**config.mk**
```make
export PLATFORM = ihp-sg13g2
export DESIGN_NAME = wb_spi_arbiter
export DESIGN_NICKNAME = d
export VERILOG_FILES = /design/src/rtl/wb_spi_arbiter.sv
export SDC_FILE = /design/constraint.sdc
export NUM_CORES = 1
export LEC_CHECK = 0
export BUFFER_PORTS_ARGS = -buffer_cell sg13g2_buf_4
export CAP_MARGIN = 20
export CORE_MARGIN = 35
export CORE_UTILIZATION = 37
export DETAILED_ROUTE_END_ITERATION = 6
export PLACE_DENSITY_LB_ADDON = 0.1
export SLEW_MARGIN = 20
export SYNTH_ARGS = -nofsm -noshare
export SYNTH_HDL_FRONTEND = slang
export SYNTH_SLANG_ARGS = --single-unit
```
**constraint.sdc**
```tcl
create_clock -name clk_i -period 1.6 [get_ports clk_i]
set_clock_uncertainty 0.2 [all_clocks]
set_input_delay 0.32 -clock clk_i [delete_from_list [all_inputs] [get_ports clk_i]]
set_output_delay 0.32 -clock clk_i [all_outputs]
set_load 0.005 [all_outputs]
```
**src/rtl/wb_spi_arbiter.sv**
```systemverilog
// Two-master round-robin pipelined Wishbone arbiter in front of the SPI controller slave.
// Tracks outstanding strobes per bus cycle and aborts the cycle with err_o on an ack timeout.
module wb_spi_arbiter #(
    parameter int unsigned AW      = 2,
    parameter int unsigned DW      = 32,
    parameter int unsigned TIMEOUT = 255,
    parameter int unsigned MAX_OUT = 3
) (
    input  logic            clk_i,
    input  logic            rst_ni,

    input  logic            m0_cyc_i,
    input  logic            m0_stb_i,
    input  logic            m0_we_i,
    input  logic [AW-1:0]   m0_addr_i,
    input  logic [DW-1:0]   m0_data_i,
    input  logic [DW/8-1:0] m0_sel_i,
    output logic            m0_stall_o,
    output logic            m0_ack_o,
    output logic            m0_err_o,
    output logic [DW-1:0]   m0_data_o,

    input  logic            m1_cyc_i,
    input  logic            m1_stb_i,
    input  logic            m1_we_i,
    input  logic [AW-1:0]   m1_addr_i,
    input  logic [DW-1:0]   m1_data_i,
    input  logic [DW/8-1:0] m1_sel_i,
    output logic            m1_stall_o,
    output logic            m1_ack_o,
    output logic            m1_err_o,
    output logic [DW-1:0]   m1_data_o,

    output logic            s_cyc_o,
    output logic            s_stb_o,
    output logic            s_we_o,
    output logic [AW-1:0]   s_addr_o,
    output logic [DW-1:0]   s_data_o,
    output logic [DW/8-1:0] s_sel_o,
    input  logic            s_stall_i,
    input  logic            s_ack_i,
    input  logic [DW-1:0]   s_data_i
);

    localparam int unsigned CW = (MAX_OUT < 1) ? 1 : $clog2(MAX_OUT + 1);
    localparam int unsigned TW = (TIMEOUT < 1) ? 1 : $clog2(TIMEOUT + 1);
    localparam logic [CW-1:0] MAX_CNT = CW'(MAX_OUT);
    localparam logic [TW-1:0] TO_CNT  = TW'(TIMEOUT);

    typedef enum logic {
        IDLE,
        BUSY
    } state_e;

    state_e          state_q, state_d;
    logic            owner_q, owner_d;
    logic            last_q, last_d;
    logic [CW-1:0]   count_q, count_d;
    logic [TW-1:0]   timer_q, timer_d;

    logic            busy;
    logic            own_cyc, own_stb, own_we;
    logic [AW-1:0]   own_addr;
    logic [DW-1:0]   own_data;
    logic [DW/8-1:0] own_sel;
    logic            full;
    logic            timeout_hit;
    logic            accept;
    logic            own0, own1;

    always_comb begin
        busy     = (state_q == BUSY);
        own_cyc  = owner_q ? m1_cyc_i  : m0_cyc_i;
        own_stb  = owner_q ? m1_stb_i  : m0_stb_i;
        own_we   = owner_q ? m1_we_i   : m0_we_i;
        own_addr = owner_q ? m1_addr_i : m0_addr_i;
        own_data = owner_q ? m1_data_i : m0_data_i;
        own_sel  = owner_q ? m1_sel_i  : m0_sel_i;
        full     = (count_q == MAX_CNT);
        // An ack in the expiry cycle wins, and a dropped cyc is a plain release.
        timeout_hit = (TIMEOUT != 0) && busy && own_cyc && !s_ack_i && (timer_q == TO_CNT);
        own0     = busy && !owner_q;
        own1     = busy && owner_q;
    end

    always_comb begin
        s_cyc_o  = busy && own_cyc && !timeout_hit;
        s_stb_o  = busy && own_cyc && own_stb && !full && !timeout_hit;
        s_we_o   = busy && own_we;
        s_addr_o = busy ? own_addr : '0;
        s_data_o = busy ? own_data : '0;
        s_sel_o  = busy ? own_sel  : '0;
        accept   = s_stb_o && !s_stall_i;

        m0_stall_o = own0 ? (s_stall_i || full) : 1'b1;
        m0_ack_o   = own0 && s_ack_i;
        m0_err_o   = own0 && timeout_hit;
        m0_data_o  = own0 ? s_data_i : '0;

        m1_stall_o = own1 ? (s_stall_i || full) : 1'b1;
        m1_ack_o   = own1 && s_ack_i;
        m1_err_o   = own1 && timeout_hit;
        m1_data_o  = own1 ? s_data_i : '0;
    end

    always_comb begin
        state_d = state_q;
        owner_d = owner_q;
        last_d  = last_q;
        count_d = count_q;
        timer_d = timer_q;
        case (state_q)
            IDLE: begin
                count_d = '0;
                timer_d = '0;
                if (m0_cyc_i || m1_cyc_i) begin
                    state_d = BUSY;
                    owner_d = (m0_cyc_i && m1_cyc_i) ? !last_q : m1_cyc_i;
                end
            end
            BUSY: begin
                if (!own_cyc || timeout_hit) begin
                    state_d = IDLE;
                    last_d  = owner_q;
                    count_d = '0;
                    timer_d = '0;
                end else begin
                    case ({accept, s_ack_i})
                        2'b10:   count_d = count_q + 1'b1;
                        2'b01:   count_d = (count_q != '0) ? count_q - 1'b1 : count_q;
                        default: count_d = count_q;
                    endcase
                    if ((TIMEOUT == 0) || s_ack_i || accept || (count_q == '0)) begin
                        timer_d = '0;
                    end else begin
                        timer_d = timer_q + 1'b1;
                    end
                end
            end
            default: state_d = IDLE;
        endcase
    end

    always_ff @(posedge clk_i) begin
        if (!rst_ni) begin
            state_q <= IDLE;
            owner_q <= 1'b0;
            last_q  <= 1'b1;
            count_q <= '0;
            timer_q <= '0;
        end else begin
            state_q <= state_d;
            owner_q <= owner_d;
            last_q  <= last_d;
            count_q <= count_d;
            timer_q <= timer_d;
        end
    end

endmodule

```
==> key figures, run 1 <==
Floorplanning
  – Placeable Area: between 8000 and 9000 um^2
  – Area enclosed by the die boundary: 26480 um^2
  – Num ports: around 230
  – Die outline width: ~160 um
  – Height of the die: about 160 um
  – Site Rows: 23
  – Inserted tap cell count: 0
  – Effective utilization at floorplan: 0.3951

Drt
  – Mean number of vias per cell: 4.970
  – Post-route DRC: 0
  – Detailed Route WL: 18830 um
  – Routed vias: 2773
  – Remaining antenna violation count after routing: 0
  – Wire per inst: ~34 um
  – DR iter-0 viols: ~210
  – Number of search-and-repair iterations in the first detailed-routing pass: 4

Timing
  – Final Critical Period: 1.564 ns
  – Actual transition at the worst max-transition pin: between 0.15 and 0.2 ns
  – Number of max-slew violations in the final report: 0
  – Slew Limit Headroom: 0.9236
  – Setup repair after global routing missed its margin: true
  – Max Clock Freq: 639.5 MHz
  – Number of hold violations in the final report: 0
  – Max-fanout violation count: 0
  – Final count of negative-setup-slack endpoints: 0
  – Share of the clock period used by the worst path after layout: 0.9774
  – Tightest hold margin: approximately 0.13 ns

CTS
  – H-tree levels: 1
  – Total CTS buffers: 3
  – Clock transition at the registers of the reported paths: around 0.050 ns
  – Number of buffers added to fix hold violations after cts: 0
  – TritonCTS clock tree: done
  – Root buffer selected by CTS: sg13g2_buf_4
  – Insertion delay to the later sink of the worst-skew pair: approximately 0.17 ns
  – Sink Count: 13
  – Buffer levels on the longest clock path: 2

Pwr
  – Total chip power: approximately 1200 uW
  – Worst IR Drop VDD: 6.442 mV
  – P_leak: 0.1587 uW
  – Power density over the cells: 173.0 nW/um^2

Synthesis
  – Synthesis Warnings: 1
  – Main area contributors after synthesis: sg13g2_dfrbpq_1, sg13g2_and2_1, sg13g2_a21oi_1
  – Share of Yosys cell area claimed by the top area cell type: 0.2001
  – Post-synth cell types: 30
  – Proportion of synthesized chip area in sequential cells: 0.2001
  – Avg Cell Area, Syn: 10.86 um^2
  – Cell area after technology mapping: 3182 um^2
  – Top_reg_cell synth: sg13g2_dfrbpq_1
  – Number of synthesized register bits: 13
  – Cell count after synthesis: between 200 and 300
  – Cell type contributing the most total cell area after synthesis: sg13g2_dfrbpq_1

Critical path
  – Crit start category: register
  – Minimum setup slack among reg-to-reg paths: 0.21 ns
  – Crit Path Max Fanout: 4
  – Worst path arrival time: 1.04 ns
  – Worst EP required: 1.08 ns
  – Critical setup path kind: reg2out
  – Nature of the critical path endpoint: output port

Place
  – Post-detailed-placement half-perimeter wirelength: around 18000 um
  – Number of port buffers: 228
  – Placed inst area: between 6000 and 7000 um^2
  – Instance count after placement with tap cells included: 548
  – RD Place Congestion: 0.6859

Status
  – Run status: completed

Cells and area
  – Fraction of final layout cells with drive strength greater than 1: 0.4785
  – Commonest cells after routing, fill and taps aside: sg13g2_buf_4, sg13g2_and2_1, sg13g2_nand2_1, sg13g2_nand2b_1, sg13g2_a21oi_1
  – Area delta synth->final: 114.7%
  – Final antenna diode count: 0
  – Net total in the final layout: 677
  – Total non-filler cell area in the finished layout: 6833 um^2
  – Post-route non-filler standard cell count: between 500 and 600
  – Most common cell after layout, fill and taps aside: sg13g2_buf_4
  – Finished Core Util: 0.8484

Job
  – Max-cap check violation count: 0

Worst hold path
  – Hold Path Class: in2reg

Global routing
  – Vias in the first global route: about 2800
  – GRT Util Overall: 0.09194
  – Wire length of the first global-routing pass: 25120 um
  – Number of antenna violations at the first check in global routing: 0
  – Largest net degree at the start of global routing: 9
  – Remaining global-route overflow: 0
==> through the flow <==
| stage | setup slack, ns | setup TNS (ns) |
|---|---|---|
| 5_1_grt | -0.04757 | -0.1141 |
| 2_1_floorplan | 0.2698 | 0 |
| 3_5_place_dp | 0.1154 | 0 |
| 6_report | 0.03620 | 0 |
| 4_1_cts | 0.004680 | 0 |
| 3_3_place_gp | 0.1453 | 0 |
==> cell usage after synthesis (3+ instances only) <==
library cell     count
sg13g2_and2_1       68
sg13g2_nand2_1      49
sg13g2_a21oi_1      42
sg13g2_nand2b_1     42
sg13g2_buf_1        17
sg13g2_dfrbpq_1     13
sg13g2_nor2_1        7
sg13g2_nor2_2        6
sg13g2_o21ai_1       6
sg13g2_buf_2         4
sg13g2_nand3_1       4
sg13g2_xnor2_1       4
sg13g2_xor2_1        4
sg13g2_and3_1        3
sg13g2_inv_1         3
sg13g2_nor2b_1       3
==> critical path, stage by stage (launching register included) <==
cell	delay, ns
sg13g2_dfrbpq_2	0.20
sg13g2_nand4_1	0.10
sg13g2_buf_2	0.11
sg13g2_nor4_2	0.19
sg13g2_and3_1	0.18
sg13g2_buf_4	0.10
==> path summary, 6_finish.rpt <==
path | to | depth (start not counted) | from
min | owner_q$_SDFFE_PN0P_ | 3 | rst_ni
max reg2reg | timer_q[2]$_SDFF_PP0_ | 6 | timer_q[1]$_SDFF_PP0_
min reg2reg | timer_q[7]$_SDFF_PP0_ | 2 | timer_q[7]$_SDFF_PP0_
max | m0_err_o | 5 | timer_q[1]$_SDFF_PP0_
==> layer usage <==
metal / vias to the layer above / routed length (um) / track usage / share of wire
Metal5: - / 7 / 0 / 0.00037
Metal4: 2 / 361 / 0 / 0.019
Metal3: 65 / 8754 / 0.1533 / 0.46
Metal2: 1233 / 9703 / 0.2214 / 0.52
Metal1: 1473 / - / - / -
==> kinds of logic (layout without fill, tap and decap cells) <==
family | after synthesis | in the layout | share of synthesized area
other cells | 1 | 13 | 0.002281
simple gates | 193 | 193 | 0.5376
mux | 2 | 2 | 0.01140
buf+inv | 25 | 278 | 0.06271
flops | 13 | 13 | 0.2001
compound gates | 51 | 51 | 0.1494
xor+xnor | 8 | 8 | 0.03649
==> where the power goes <==
group,switching (uW),internal [uW]
clock,66.1,71.0
combinational,226,371
sequential,3.67,444
total,296,886
==> timing repair <==
item,CTS,global route
gates resized for setup,13,14
setup endpoints to repair,43,38
setup buffers,1,5
pin swaps,3,4
==> state kept, by name (all words and copies together), names as in the netlist <==
name     cells
last_q       1
owner_q      1
count_q      2
busy         1
timer_q      8
==> layout make-up <==
class	count	area (um^2)
tie cells	13	94.35
flip-flops and latches	13	645.9
inverters	3	18.14
clock buffers	3	43.55
clock inverters	1	5.443
fillers	318	1221
repair buffers	271	3672
multi-input cells	254	2353
No activity file was read; power rests on OpenSTA's default activity.
==> inputs of run 2 (changes only) <==
Settings changed: SETUP_SLACK_MARGIN set to 0.02.
Clock period 1.6 ns to 1.5 ns, I/O delays scaled along.
==> key figures, run 2 <==
Floorplanning
  – Effective utilization at floorplan: 0.3951
  – Die outline width: about 160 um
  – Num ports: 229
  – Site Rows: 23
  – Height of the die: 162.7 um

Synthesis
  – Avg Cell Area, Syn: 10.86 um^2
  – Top cells by instance count after synthesis: sg13g2_and2_1, sg13g2_nand2_1, sg13g2_a21oi_1, sg13g2_nand2b_1, sg13g2_buf_1
  – Post-synth cell types: 30
  – Main area contributors after synthesis: sg13g2_dfrbpq_1, sg13g2_and2_1, sg13g2_a21oi_1
  – Proportion of synthesized chip area in sequential cells: 0.2001
  – Share of Yosys cell area claimed by the top area cell type: 0.2001
  – Cell type contributing the most total cell area after synthesis: sg13g2_dfrbpq_1
  – Number of synthesized register bits: 13
  – Cell count after synthesis: 293
  – Most repeated cell in the gate-level netlist after synthesis: sg13g2_and2_1
  – Synthesis Warnings: 1
  – Top_reg_cell synth: sg13g2_dfrbpq_1
  – Cell area after technology mapping: 3182 um^2

CTS
  – Buffer levels on the longest clock path: 2
  – Number of buffers added to fix hold violations after cts: 0
  – Root buffer selected by CTS: sg13g2_buf_4
  – Sink Count: 13
  – Total CTS buffers: 3
  – H-tree levels: 1

Place
  – Pre-CTS WS: 0.08121 ns
  – RD Place Congestion: 0.6935
  – Number of port buffers: 228
  – Post-detailed-placement half-perimeter wirelength: 17900 um

Global routing
  – Largest net degree at the start of global routing: 9

Status
  – Error: [ERROR DPL-0038] Utilization greater than 100%, impossible to legalize
  – Exit stage: global routing (5_1_grt)
  – Run status: stopped before the end

Timing
  – Worst setup endpoint after the global-route repair_timing: m1_err_o
  – Kind of the worst endpoint: top-level output
-- run 2: cell counts after synthesis --
No cell type changed its count.
-- run 2: cell families after synthesis --
family / after synthesis / share of synthesized area
buf+inv: 25 / 0.06271
mux: 2 / 0.01140
compound gates: 51 / 0.1494
xor+xnor: 8 / 0.03649
other cells: 1 / 0.002281
flops: 13 / 0.2001
simple gates: 193 / 0.5376
-- run 2: what timing repair did --
item | CTS
pin swaps | 8
endpoints found under the setup margin | 89
setup buffers | 7
gates resized for setup | 48
endpoints found under the hold margin | 0
-- run 2: metrics by stage --
step	cells	area, um^2	TNS, ns	hold WS, ns
after detailed placement	552	6728	0	0.1144
after global placement	552	6728	0	0.1248
after CTS	563	7094	-0.2026	0.08973
after floorplan	305	3270	0	0.09642
==> inputs of run 3 (changes only) <==
Settings changed: PLACE_DENSITY_LB_ADDON 0.1 to 0.15, SETUP_SLACK_MARGIN 0.02 to unset.
==> key figures, run 3 (synthesis results as in run 1) <==
Critical path
  – CP max stage delay: 0.20 ns
  – Minimum setup slack among reg-to-reg paths: -0.08 ns
  – CP Cell Sequence: nand4_1, buf_1, nor4_2, and3_1, buf_4
  – Crit Path Max Fanout: 4
  – Worst path arrival time: 1.16 ns
  – Crit start category: register
  – Worst EP required: 1.00 ns
  – Reg2Reg Capture Point: timer_q[7]$_SDFF_PP0_
  – Critical path's slowest cell: sg13g2_nor4_2
  – Worst setup path startpoint: timer_q[3]$_SDFF_PP0_
  – Critical setup path kind: reg2out
  – Register-to-Register Path Depth: 14
  – Worst setup path endpoint: m0_err_o
  – R2R Path Start: timer_q[3]$_SDFF_PP0_
  – Nature of the critical path endpoint: output port

Drt
  – Number of search-and-repair iterations in the first detailed-routing pass: 5
  – Routed vias: about 3300
  – Remaining antenna violation count after routing: 0
  – Wire per inst: 38.32 um
  – DR iter-0 viols: 374
  – Post-route DRC: 0
  – Detailed Route WL: 22190 um
  – Mean number of vias per cell: 5.784

Pwr
  – Total chip power: 1358 uW
  – Worst IR Drop VDD: 2.158 mV
  – P_leak: 0.1556 uW
  – Combinational Power Share: 0.538
  – Net switching power of the design: 359.1 uW
  – Switch share: 0.2643
  – Internal power of the cells: 999.3 uW
  – Clock power share: 0.108
  – Power density over the cells: 186.6 nW/um^2
  – Sequential cell fraction of total power: 0.353

Floorplanning
  – Num ports: approximately 230
  – Area enclosed by the die boundary: 26480 um^2
  – Height of the die: 162.7 um
  – Placeable Area: between 8000 and 9000 um^2
  – Effective utilization at floorplan: 0.3951
  – Die outline width: 162.7 um
  – Site Rows: 23
  – Inserted tap cell count: 0

Place
  – Post-detailed-placement half-perimeter wirelength: 17750 um
  – Instance count after placement with tap cells included: about 550
  – Placed inst area: 6688 um^2
  – RD Place Congestion: 0.6919
  – Number of port buffers: 228

Timing
  – Final Critical Period: 1.661 ns
  – Final count of negative-setup-slack endpoints: 14
  – Number of max-slew violations in the final report: 0
  – Setup repair after global routing missed its margin: true
  – Post-Route Setup TNS: -0.6775 ns
  – Slew Limit Headroom: 0.9158
  – Max Clock Freq: about 600 MHz
  – Number of hold violations in the final report: 0
  – Max-fanout violation count: 0
  – Actual transition at the worst max-transition pin: 0.2112 ns
  – Share of the clock period used by the worst path after layout: 1.107
  – Tightest hold margin: between 0.09 and 0.1 ns
  – Min setup slack post-route: -0.1609 ns

Global routing
  – Remaining global-route overflow: 0
  – Largest net degree at the start of global routing: 9
  – Number of antenna violations at the first check in global routing: 0
  – Wire length of the first global-routing pass: around 27000 um
  – Vias in the first global route: just under 3000
  – GRT Util Overall: 0.09685

CTS
  – Root buffer selected by CTS: sg13g2_buf_4
  – Insertion delay to the later sink of the worst-skew pair: roughly 0.17 ns
  – Sink Count: 13
  – Buffer levels on the longest clock path: 2
  – TritonCTS clock tree: done
  – Total CTS buffers: 3
  – H-tree levels: 1
  – Clock transition at the registers of the reported paths: about 0.05 ns

Cells and area
  – Largest register FFs: 8
  – Largest regs: timer_q x8, count_q x2
  – Register with the most flip-flops: timer_q
  – Fraction of final layout cells with drive strength greater than 1: 0.4905
  – Post-route non-filler standard cell count: about 580
  – Commonest cells after routing, fill and taps aside: sg13g2_buf_4, sg13g2_and2_1, sg13g2_nand2_1, sg13g2_nand2b_1, sg13g2_a21oi_1
  – Most common cell after layout, fill and taps aside: sg13g2_buf_4
  – Total non-filler cell area in the finished layout: 7279 um^2
  – Area delta synth->final: 128.7%
  – Net total in the final layout: 698
  – Final antenna diode count: 0

Worst hold path
  – Hold Path Class: in2reg

Status
  – Run status: complete, but fails checks
  – Violations in the final reports: setup timing

Job
  – Max-cap check violation count: 0
run 3: stage by stage:
step / utilization / setup slack (ns)
4_1_cts: 0.8540 / -0.05230
5_1_grt: 0.9038 / -0.2056
6_report: 0.9038 / -0.1609
3_5_place_dp: 0.8304 / 0.07033
3_3_place_gp: 0.8304 / 0.1001
2_1_floorplan: - / 0.1898
run 3: area by class of cell:
class,count,area [um^2]
timing repair buffer,292,4095
multi-input combinational,254,2375
fill,227,774.7
sequential,13,644.1
tie,13,94.35
clock buffer,3,43.55
inverter,3,21.77
clock inverter,1,5.443
run 3: how the worst min path moves through the flow:
stage	startpoint	to	cells past startpoint
2_1_floorplan	timer_q[0]$_SDFF_PP0_	timer_q[0]$_SDFF_PP0_	1
3_3_place_gp	timer_q[7]$_SDFF_PP0_	timer_q[7]$_SDFF_PP0_	2
5_1_grt	rst_ni	owner_q$_SDFFE_PN0P_	3
4_1_cts	rst_ni	owner_q$_SDFFE_PN0P_	3
6_report	rst_ni	owner_q$_SDFFE_PN0P_	3
3_5_place_dp	timer_q[7]$_SDFF_PP0_	timer_q[7]$_SDFF_PP0_	2
run 3: critical path, delay by kind of cell (launching register included):
kind                   cells  cell delay, ns
AND/OR/NAND/NOR            3            0.55
buffers and inverters      2            0.24
flip-flops                 1            0.19
run 3: repair_timing:
item	in CTS	in global routing
resized for setup	17	52
pin swaps	4	11
endpoints found under the setup margin	87	88
hold buffers	0	0
setup buffers	15	12
run 3: per-layer routing:
metal	vias up	wire length, um	global-route usage
Metal3	198	10020	0.1586
Metal5	-	24	0
Metal1	1518	-	-
Metal2	1625	10990	0.2349
Metal4	8	1159	0.002019
run 3: power groups by stage:
stage | sequential, uW | clock (uW) | combinational [uW]
floorplan | 480 | 0 | 192
global placement | 484 | 0 | 609
detailed placement | 484 | 0 | 627
CTS | 479 | 151 | 638
global route | 480 | 162 | 772
finish | 480 | 147 | 731
==> inputs of run 4 (changes only) <==
Settings changed: CTS_CLUSTER_SIZE set to 7, REMOVE_ABC_BUFFERS set to 1.
==> key figures, run 4 (synthesis results as in run 1) <==
Status
  – Run status: complete, but fails checks
  – Violations in the final reports: setup timing

Timing
  – Actual transition at the worst max-transition pin: 0.1712 ns
  – Final count of negative-setup-slack endpoints: 3
  – Final Critical Period: 1.542 ns
  – Max Clock Freq: 648.3 MHz
  – Post-Route Setup TNS: -0.1237 ns
  – Min setup slack post-route: -0.04242 ns
  – Setup repair after global routing missed its margin: true
  – Number of hold violations in the final report: 0
  – Number of max-slew violations in the final report: 0
  – Share of the clock period used by the worst path after layout: 1.028
  – Max-fanout violation count: 0
  – Slew Limit Headroom: 0.9317

Global routing
  – GRT Util Overall: 0.09729
  – Largest net degree at the start of global routing: 9
  – Vias in the first global route: 2956
  – Wire length of the first global-routing pass: 26630 um
  – Number of antenna violations at the first check in global routing: 0
  – Remaining global-route overflow: 0

Cells and area
  – Largest register FFs: 8
  – Fraction of final layout cells with drive strength greater than 1: 0.4982
  – Net total in the final layout: ~690
  – Commonest cells after routing, fill and taps aside: sg13g2_buf_4, sg13g2_and2_1, sg13g2_nand2_1, sg13g2_nand2b_1, sg13g2_a21oi_1
  – Largest regs: timer_q x8, count_q x2
  – Most common cell after layout, fill and taps aside: sg13g2_buf_4
  – Final antenna diode count: 0
  – Post-route non-filler standard cell count: 566
  – Area delta synth->final: 122.7%
  – Register with the most flip-flops: timer_q

Worst hold path
  – Count of cells along the worst hold path: 3
  – Hold Path Class: in2reg

Place
  – Number of port buffers: 228
  – Pre-CTS WS: 0.05955 ns
  – RD Place Congestion: 0.6756
  – Post-detailed-placement half-perimeter wirelength: 18440 um
  – Instance count after placement with tap cells included: 553

CTS
  – TritonCTS clock tree: done
  – Sink Count: 13
  – Insertion delay to the later sink of the worst-skew pair: roughly 0.17 ns
  – Buffer levels on the longest clock path: 2
  – Total CTS buffers: 3
  – Root buffer selected by CTS: sg13g2_buf_4
  – H-tree levels: 1
  – Clock transition at the registers of the reported paths: 0.04 ns

Pwr
  – Switch share: 0.2529
  – Internal power of the cells: between 900 and 1000 uW
  – Power density over the cells: around 190 nW/um^2
  – Net switching power of the design: ~330 uW
  – Combinational Power Share: 0.527
  – Worst IR Drop VDD: roughly 3.5 mV
  – P_leak: 0.1554 uW
  – Sequential cell fraction of total power: 0.366
  – Clock power share: 0.107

Critical path
  – Minimum setup slack among reg-to-reg paths: 0.10 ns
  – Nature of the critical path endpoint: output port
  – CP Cell Sequence: nand4_1, nor4_2, buf_2, and3_1, buf_4
  – Register-to-Register Path Depth: 6
  – Crit start category: register
  – Worst path arrival time: 1.04 ns
  – Critical path's slowest cell: sg13g2_dfrbpq_2
  – Crit-path leading delay family: simple AND/OR/NAND/NOR gates
  – Crit Path Max Fanout: 4
  – Worst EP required: 1.00 ns
  – Buffer and inverter count on the worst path: 2
  – CP max stage delay: ~0.2 ns
  – Critical path depth in cells: 5
  – Critical setup path kind: reg2out

Job
  – Max-cap check violation count: 0

Drt
  – Wl on Metal2: 11950 um
  – Number of search-and-repair iterations in the first detailed-routing pass: 4
  – Detailed Route WL: between 20000 and 25000 um
  – Metal4 wirelength from detailed routing: 430 um
  – Detail Route Metal3 WL: 7947 um
  – DR iter-0 viols: 221
  – Remaining antenna violation count after routing: 0
  – Post-route DRC: 0
  – Mean number of vias per cell: approximately 5.3
  – Routed vias: 2993
  – Wire per inst: 35.91 um

Floorplanning
  – Inserted tap cell count: 0
  – Placeable Area: 8054 um^2
  – Num ports: 229
  – Height of the die: about 160 um
  – Area enclosed by the die boundary: 26480 um^2
  – Die outline width: 162.7 um
  – Site Rows: 23
  – Effective utilization at floorplan: 0.3951
-- run 4: cell types whose count changed in the layout (fill, tap and decap cells not counted), sizes merged --
cell  change
buf      -13
-- run 4: worst reg2reg max path: cells and delay by family, from the launching register on --
| kind | cells | stage delay, ns |
|---|---|---|
| simple gates | 4 | 0.63 |
| buf+inv | 2 | 0.26 |
| flops | 1 | 0.20 |
-- run 4: stage by stage --
stage | instance area [um^2] | total power [uW] | hold slack, ns | util
after floorplan | 3086 | 670.5 | 0.09853 | -
after global placement | 6737 | 1104 | 0.1158 | 0.8365
after detailed placement | 6737 | 1124 | 0.1102 | 0.8365
after CTS | 6833 | 1269 | 0.1007 | 0.8484
after global routing | 7087 | 1367 | 0.1135 | 0.8799
final | 7087 | 1311 | 0.1133 | 0.8799
-- run 4: worst paths after layout --
path                          from                     to
max          timer_q[2]$_SDFF_PP0_               m0_err_o
min                         rst_ni   owner_q$_SDFFE_PN0P_
max reg2reg  timer_q[2]$_SDFF_PP0_  timer_q[3]$_SDFF_PP0_
min reg2reg  timer_q[7]$_SDFF_PP0_  timer_q[7]$_SDFF_PP0_
-- run 4: routing by layer --
metal,GRT usage,share of wire,vias up
Metal1,-,-,1487
Metal2,0.2620,0.59,1424
Metal3,0.1390,0.39,82
Metal4,0.001851,0.021,0
Metal5,0,0,-
-- run 4: final cells by class --
class / instances / area [um^2]
Timing Repair Buffer: 279 / 3896
Multi-Input combinational cell: 254 / 2386
Fill cell: 266 / 967.1
Sequential cell: 13 / 644.1
Tie cell: 13 / 94.35
Clock buffer: 3 / 43.55
Inverter: 3 / 18.14
Clock inverter: 1 / 5.443
-- run 4: power groups by stage --
stage	Combinational, uW	Sequential, uW	Clock, uW
2_1_floorplan	174	496	0
3_3_place_gp	621	484	0
3_5_place_dp	640	484	0
4_1_cts	646	479	144
5_1_grt	733	480	153
6_report	691	480	140
-- run 4: timing repair --
action	CTS	global route
endpoints found under the setup margin	94	103
pin swaps	4	10
gates resized for setup	13	39
gates cloned	0	0
hold buffers	0	0
setup buffers	3	8
